==> src/rtl/hpi_responder.sv <==
// -----------------------------------------------------------------------------
// hpi_responder
//   Host-port-interface slave. It exposes four host registers:
//     DATA    - RAM window at addr_reg, auto-increments by 2 per access
//     MAILBOX - host write -> local rx word, host read <- local tx word
//     ADDRESS - 16-bit byte address register
//     STATUS  - {ERR, 13'b0, tx_full, rx_full}
//   It also holds a 2^AW x 16-bit RAM.
//
// Ports
//   clk_clk        single clock, rising edge
//   reset_reset_n  async active-low reset
//   hpi_rst_n      host soft reset, active-low, synchronous
//   hpi_cs_n/r_n/w_n, hpi_addr, hpi_data_in   host access inputs
//   hpi_data_out   registered read data, held until the next read
//   hpi_int        registered interrupt = tx_full | ERR
//   mbx_rx_data/valid/ack   host->local mailbox
//   mbx_tx_data/post        local->host mailbox
//
// Build option
//   HPI_RESP_ERR_EN - when defined, a chip-select with both strobes low sets
//                     a sticky ERR flag. Otherwise ERR is constant 0.
// -----------------------------------------------------------------------------
module hpi_responder #(
   parameter int AW = 8
) (
   input  logic        clk_clk,
   input  logic        reset_reset_n,
   input  logic        hpi_rst_n,
   input  logic        hpi_cs_n,
   input  logic        hpi_r_n,
   input  logic        hpi_w_n,
   input  logic [1:0]  hpi_addr,
   input  logic [15:0] hpi_data_in,
   output logic [15:0] hpi_data_out,
   output logic        hpi_int,
   output logic [15:0] mbx_rx_data,
   output logic        mbx_rx_valid,
   input  logic        mbx_rx_ack,
   input  logic [15:0] mbx_tx_data,
   input  logic        mbx_tx_post
);

   localparam logic [1:0] A_DATA = 2'd0;
   localparam logic [1:0] A_MBX  = 2'd1;
   localparam logic [1:0] A_ADDR = 2'd2;
   localparam logic [1:0] A_STAT = 2'd3;

   logic [15:0]   r_mem [0:(1<<AW)-1];
   logic [15:0]   r_addr;
   logic [15:0]   r_tx_data;
   logic          r_tx_full;
   logic          r_rx_full;
   logic          r_armed;     // previous cycle did not qualify as an access

   logic          w_rd_q, w_wr_q, w_qual, w_both_low;
   logic          w_rd_start, w_wr_start, w_mbx_rd;
   logic [AW-1:0] w_idx;
   logic          w_tx_full_nx;
   logic [15:0]   w_tx_data_nx;
   logic          w_err, w_err_nx;

   assign w_rd_q     = !hpi_cs_n && !hpi_r_n &&  hpi_w_n;
   assign w_wr_q     = !hpi_cs_n &&  hpi_r_n && !hpi_w_n;
   assign w_qual     = w_rd_q || w_wr_q;
   assign w_both_low = !hpi_cs_n && !hpi_r_n && !hpi_w_n;
   // r_armed resets to 0, so a strobe already low at reset release is ignored
   // until it goes away.
   assign w_rd_start = w_rd_q && r_armed && hpi_rst_n;
   assign w_wr_start = w_wr_q && r_armed && hpi_rst_n;
   assign w_mbx_rd   = w_rd_start && (hpi_addr == A_MBX);
   assign w_idx      = r_addr[AW:1];

   // A host read of MAILBOX frees the slot in the same cycle, so a coincident
   // post is accepted and leaves the new word pending.
   always_comb begin
      w_tx_full_nx = r_tx_full;
      w_tx_data_nx = r_tx_data;
      if (w_mbx_rd)
         w_tx_full_nx = 1'b0;
      if (mbx_tx_post && (!r_tx_full || w_mbx_rd)) begin
         w_tx_full_nx = 1'b1;
         w_tx_data_nx = mbx_tx_data;
      end
   end

`ifdef HPI_RESP_ERR_EN
   logic r_err;
   always_ff @(posedge clk_clk or negedge reset_reset_n) begin
      if (!reset_reset_n)  r_err <= 1'b0;
      else if (!hpi_rst_n) r_err <= 1'b0;
      else                 r_err <= w_err_nx;
   end
   assign w_err    = r_err;
   assign w_err_nx = r_err || w_both_low;
`else
   assign w_err    = 1'b0;
   assign w_err_nx = 1'b0;
`endif

   // RAM contents are not reset.
   always_ff @(posedge clk_clk) begin
      if (w_wr_start && (hpi_addr == A_DATA))
         r_mem[w_idx] <= hpi_data_in;
   end

   always_ff @(posedge clk_clk or negedge reset_reset_n) begin
      if (!reset_reset_n) begin
         r_addr       <= '0;
         hpi_data_out <= '0;
         mbx_rx_data  <= '0;
         r_tx_data    <= '0;
         r_rx_full    <= 1'b0;
         r_tx_full    <= 1'b0;
         hpi_int      <= 1'b0;
         r_armed      <= 1'b0;
      end else if (!hpi_rst_n) begin
         r_addr       <= '0;
         hpi_data_out <= '0;
         mbx_rx_data  <= '0;
         r_tx_data    <= '0;
         r_rx_full    <= 1'b0;
         r_tx_full    <= 1'b0;
         hpi_int      <= 1'b0;
         r_armed      <= 1'b0;
      end else begin
         r_armed   <= !w_qual;
         r_tx_full <= w_tx_full_nx;
         r_tx_data <= w_tx_data_nx;
         hpi_int   <= w_tx_full_nx || w_err_nx;

         // A host write wins over a coincident local ack.
         if (w_wr_start && (hpi_addr == A_MBX))
            r_rx_full <= 1'b1;
         else if (mbx_rx_ack)
            r_rx_full <= 1'b0;

         if (w_wr_start) begin
            case (hpi_addr)
               A_DATA: r_addr      <= r_addr + 16'd2;
               A_MBX:  mbx_rx_data <= hpi_data_in;
               A_ADDR: r_addr      <= hpi_data_in;
               A_STAT: ;
            endcase
         end

         if (w_rd_start) begin
            case (hpi_addr)
               A_DATA: begin
                  hpi_data_out <= r_mem[w_idx];
                  r_addr       <= r_addr + 16'd2;
               end
               A_MBX:  hpi_data_out <= r_tx_data;
               A_ADDR: hpi_data_out <= r_addr;
               A_STAT: hpi_data_out <= {w_err, 13'b0, r_tx_full, r_rx_full};
            endcase
         end
      end
   end

   assign mbx_rx_valid = r_rx_full;

endmodule

==> config.mk <==
export PLATFORM = asap7
export DESIGN_NAME = hpi_responder
export DESIGN_NICKNAME = d
export VERILOG_FILES = /design/src/rtl/hpi_responder.sv
export SDC_FILE = /design/constraint.sdc
export NUM_CORES = 2
export LEC_CHECK = 0
export BUFFER_PORTS_ARGS = -buffer_cell BUFx2_ASAP7_75t_R
export CAP_MARGIN = 15
export CORE_UTILIZATION = 38
export CORNER = BC
export CTS_CLUSTER_SIZE = 28
export DETAILED_ROUTE_END_ITERATION = 6
export SLEW_MARGIN = 20
export SYNTH_ARGS = -nofsm -noshare
export SYNTH_HDL_FRONTEND = slang
export SYNTH_SLANG_ARGS = --single-unit
==> constraint.sdc <==
# times in ps, capacitances in fF
create_clock -name clk_clk -period 300 [get_ports clk_clk]
set_input_delay 30 -clock clk_clk [delete_from_list [all_inputs] [get_ports clk_clk]]
set_output_delay 30 -clock clk_clk [all_outputs]
set_load 1 [all_outputs]
## After elaboration in Yosys (flattened, before gate mapping)

Memories as Yosys holds them, arrays and structs flattened.
Cells that the tools add are included.

| cells by class | value |
|---|---|
| multiply operators | 0 |
| add/sub/neg operators | 1 |
| shifts and indexed selects | 0 |
| bitwise gates (word level) | 0 |
| muxes and demuxes | 22 |
| equal/unequal tests | 9 |
| reduce and logical (&&, ||, !) cells | 21 |
| $lt $le $gt $ge | 0 |
| div/mod/pow operators | 0 |

Operator list:

| kind | number |
|---|---|
| $mux 16 | 11 |
| $pmux 16 s4 | 1 |
| $pmux 16 s2 | 1 |
| $add 16x2->16 const B | 1 |
| $logic_and 1x1->1 | 12 |
| $mux 1 | 9 |
| $ne 2x1->1 const B | 4 |
| $ne 3x1->1 const B | 2 |
| $logic_not 1->1 | 5 |
| $eq 2x2->1 const B | 2 |
| $eq 2x1->1 const B | 1 |
| $logic_not 2->1 | 1 |
| $logic_or 1x1->1 | 2 |
| $reduce_and 2->1 | 1 |

| storage, ports and cells | value |
|---|---|
| memory bits (writable) | 4096 |
| ROM bits | 0 |
| latch bits | 0 |
| input port bits | 42 |
| register bits | 67 |
| memories | 1 |

Memory list:

| name | words | bits a word | rd ports | clocked after memory_dff | write ports | RTL line | RTL |
|---|---|---|---|---|---|---|---|
| r_mem | 256 | 16 | 1 | 0 | 1 | 49 | `logic [15:0] r_mem [0:(1<<AW)-1];` |

## Logic depth before layout (Yosys ltp)

| depth | value |
|---|---|
| depth after elaboration | 10 |
| gate-level depth with buffers | 12 |
| gate-level depth less buffers | 8 |

## Worst setup path after synthesis

No wires, ideal clock.

| path | value |
|---|---|
| path kind | register -> register |
| start | reg r_addr[2] |
| end | mem r_mem[83][1] |
| library setup time | 15.2 ps |
| data required time | 284.8 ps |
| path slack | -0.6 ps |
| arrival | 285.4 ps |
| cell stages (with the launch flop) | 12 |
| path through | DFFASRHQNx1 -> BUFx3 -> BUFx3 -> BUFx2 -> BUFx3 -> NOR2x1 -> NAND2x1 -> BUFx2 -> NOR2x1 -> BUFx2 -> NOR2x1 -> AO21x1 |

RTL lines:

| what | RTL line | RTL |
|---|---|---|
| start: declaration | 50 | `logic [15:0] r_addr;` |
| start signal: assignment | 140 | `A_DATA: r_addr <= r_addr + 16'd2;` |
| start signal: assignment | 142 | `A_ADDR: r_addr <= hpi_data_in;` |
| start signal: assignment | 151 | `r_addr <= r_addr + 16'd2;` |
| end: declaration | 49 |  |

Straight into the memory's write port.

## Worst setup path in the final report

| path | value |
|---|---|
| start | reg r_addr[2] |
| end | reg hpi_data_out[14] |

| on the way | value |
|---|---|
| longest elaborated chain between the ends | 4 |

RTL lines:

| what | RTL line | RTL |
|---|---|---|
| $mem_v2 256x16 | -- |  |
| $pmux 16 s4 | 148 | `case (hpi_addr)` |
| $mux 16 | 147 | `if (w_rd_start) begin` |
| $mux 16 | 117 | `end else if (!hpi_rst_n) begin` |
| end signal: assignment | 150 | `hpi_data_out <= r_mem[w_idx];` |
| end signal: assignment | 153 | `A_MBX: hpi_data_out <= r_tx_data;` |
| end signal: assignment | 154 | `A_ADDR: hpi_data_out <= r_addr;` |
| end: declaration | 35 | `output logic [15:0] hpi_data_out,` |

Every way passes these cells. The select of a mux whose other input is x is not followed.
A chain may end at the register's enable or synchronous reset.

==> out/metrics.yaml <==
run_status:
  status: "finished, violations left"
  failed_checks: "setup timing"
cells_and_area:
  final_area_um2: 3030
  antennaDiodeCount: 0
  register_area_um2: 1220
  fillers: 33723
  multi_input_area_um2: 1310
  nets: 22394
  drive_above_1_share_pct: 24.5
  syn_to_final_growth_pct: 9.90
synth:
  synthAdderAreaFrac_pct: 0
  yosysSeqAreaShare_pct: 44.3
  netlist_area_um2: 2760
  synth_xor_area_share_pct: 0.0180
  ys_ff_latch: 4163
  synth-compound-area-share_pct: 24.6
  synthDistinctLibCells: 36
  yosys-top-cells-area: "DFFHQNx1, NOR2x1, AO21x1, NAND2x1, OA211x2"
  synthFlopType: "DFFHQNx1"
  synth_top_area_cell: "DFFHQNx1"
  synth_top_area_share_pct: 43.3
  postSynthAreaPerCell_um2: 0.126
  netlist_instances: 21904
  synth_comb_area_leader: "compound AO/OA/AOI/OAI gates"
  ys.warnings.count: 1
  async_flop_share_pct: 1.61
  yosys.area_share.simple_pct: 22.5
clocking:
  cts.path.max_buffers: 4
  cts_buffers: 216
  clkSlewWorstSetupHoldPaths_ps: 16
  clock-sinks: 4163
  cts_tree: "built"
  clockRootBuffer: "BUFx24"
  htreeDepth: 4
  clk_latency_ps: 123
setup_path:
  required_ps: 414
  cp-start-kind: "flop"
  cp-end-kind: "flop"
  crit_chain: "BUFx5 > BUFx12f > INVx8 > BUFx12f > BUFx12f > BUFx12f > BUFx12f > NAND2x2 > OA211x2 > OR4x1 > AND4x1 > OA211x2 > AND3x1 > OR3x1"
  max_stage_delay_ps: 43
  worstSetupStartpoint: "r_addr[2]$_DFF_PN0_"
  crit_slowest_cell: "DFFASRHQNx1"
  critPathKind: "flop to flop"
  worst_path_most_repeated_cell: "BUFx12f"
  critPathArrivalTime_ps: 484
  reg2reg_from: "r_addr[2]$_DFF_PN0_"
  cp_max_fo: 8
timing:
  hold_viol_final: 0
  setup_viol: 3080
  clock_skew_ps: 16.7
  slew_viol_final: 0
  postLayoutSetupSlackWorst_ps: -69.2
  fmax_mhz: 2710
  period_needed_ps: 369
  tns_ps: -26880
  max-slew-margin-rel_pct: 25.7
  rsz0062_at_grt: "yes"
  fin_crit_sh_pct: 123
  tightest_slew_ps: 238
placed_design:
  gp_congestion: 0.600
  dpl.hpwl_um: 50000
  place_area_um2: 2830
  numPortBuffers: 75
global_routing:
  grt_max_degree: 68
  grt_pass1_wl_um: 105000
  grt_usage_pct: 11.3
  grt.overflow.total: 0
  first_global_vias: 162060
detailed_routing:
  dr.pass1.iters: 5
  drtIter0Drc: 5834
  route.vias.total: 195157
  viasPerCell: 8.26
  drt-total-wl_um: 75200
  wl_per_cell_um: 3.18
  ant_nets: 0
  drc: 0
power:
  static-leakage-power_nw: 2230
  p_int_w: 0.0336
  p_seq_share_pct: 49.7
  ir_drop_mv: 8.70
  p_comb_share_pct: 4.8
  switchingPower_w: 0.00910
  power_density_nw_per_um2: 14100
  swShare_pct: 21.3
  pwr-share-clk_pct: 45.6
flow_run:
  max-cap-violations: 0
die:
  die_y_um: 87.2
  core_area_um2: 7240
  start_util_pct: 38.1
  boundaryPins: 76
  rows: 315
  dieArea_um2: 7600
  die_w_um: 87.2
hold_path:
  hp-class: "primary input to flop"
  hold_start: "hpi_data_in[1]"
[repair_timing]
item / in CTS / in global routing
setup buffers: 55 / 73
endpoints found under the hold margin: 3584 / 13
hold buffers: 339 / 2
pin swaps: 65 / 80
setup endpoints to repair: 3370 / 4071
cloned: 36 / 41
[per-stage QoR]
stage / setup WS, ps / util [%] / power, W / cells / hold slack (ps)
3_3_place_gp: -74.1 / 39.1 / 0.0238 / 22692 / 37.7
6_report: -69.2 / 41.9 / 0.0427 / 23634 / 17.6
3_5_place_dp: -70.3 / 39.1 / 0.0238 / 22692 / 37.8
4_1_cts: -54.2 / 41.5 / 0.0427 / 23517 / 0.00273
2_1_floorplan: 0.464 / - / 0.0234 / 21970 / 13.1
5_1_grt: -66.3 / 41.9 / 0.0434 / 23634 / 4.01
[final cells by class]
| cell class | count | area share (%) |
|---|---|---|
| Timing Repair Buffer | 2267 | 8.62 |
| Clock inverter | 56 | 0.275 |
| Multi-Input combinational cell | 13773 | 43.2 |
| Sequential cell | 4163 | 40.3 |
| Inverter | 1864 | 2.70 |
| Tap cell | 1105 | 1.06 |
| Clock buffer | 339 | 3.81 |
| Tie cell | 67 | 0.0967 |
[cell usage after synthesis (all sizes together), types with 3 or more instances]
cell / number
NAND2: 2537
OR3: 55
OA31: 3
OR4: 140
DFFHQN: 4096
NOR2: 4124
OR2: 45
OA211: 1888
DFFASRHQN: 67
OA21: 249
BUF: 2104
OA33: 366
AO32: 14
AO22: 4
OAI21: 22
AND4: 63
OR5: 7
XNOR2: 3
INV: 1864
OAI22: 14
AND5: 9
AO33: 113
AO21: 4042
AND2: 14
AND3: 49
AO222: 7
[power by group through the flow]
stage / logic (W) / registers, W / clock network (W)
final: 0.00204 / 0.0212 / 0.0194
after global routing: 0.00211 / 0.0212 / 0.0201
after CTS: 0.00201 / 0.0212 / 0.0195
after detailed placement: 0.00187 / 0.0219 / 0
after global placement: 0.00187 / 0.0219 / 0
after floorplan: 0.00145 / 0.0219 / 0
[final timing paths]
check / endpoint / slack (ps) / cells after the start
setup / recovery: hpi_data_out[14]$_DFFE_PN0P_ / -69 / 14
hold / removal: r_mem[59][1]$_DFFE_PP_ / 18 / 8
setup reg to reg: hpi_data_out[14]$_DFFE_PN0P_ / -69 / 14
hold reg to reg: r_mem[67][12]$_DFFE_PP_ / 45 / 2
max in group asynchronous: hpi_data_out[15]$_DFFE_PN0P_ / 151 / 13
min in group asynchronous: mbx_rx_data[9]$_DFFE_PN0P_ / 43 / 12
[placed cells by master (no fill, tap or decap), drive strengths merged, types with 9 or more instances in the layout]
master and instances:
AND4 63, AND3 49, NAND2 2537, AND2 14, OA21 249, TIEHI 67, OA33 366, NOR2 4124
AO21 4042, AO32 14, OA211 1888, CKINVDC 12, DFFASRHQN 67, OR2 46, DFFHQN 4096, BUF 2606
OAI22 14, INV 1908, OR3 55, OAI21 22, AND5 9, OR4 140, AO33 113
[critical path, delay by kind of cell (launching register included)]
| kind | cells | cell delay (ps) |
|---|---|---|
| buf+inv | 7 | 122 |
| simple gates | 5 | 97 |
| compound gates | 2 | 56 |
| flops | 1 | 43 |
[routing by layer]
layer,routed length [um],track usage [%]
M2,29700,27.8
M3,35900,22.9
M4,8050,2.61
M5,1490,1.50
M6,3,0
M7,0,0
[flip-flops by register name (all words and copies together) (netlist names)]
register and flops:
r_mem 4096, r_addr 16, r_tx_data 16, mbx_rx_valid 1, mbx_rx_data 16, r_armed 1
r_tx_full 1, hpi_data_out 16
[kinds of logic (layout without fill, tap and decap cells)]
logic type / count (synthesis) / in the layout
and+or+nand+nor: 7045 / 7046
xor gates and xnor gates: 3 / 3
other: 1 / 67
DFF: 4163 / 4163
AOI/OAI and AO/OA: 6724 / 6724
buffers and inverters: 3968 / 4526
Note: power is estimated with default switching activity, not from simulation.
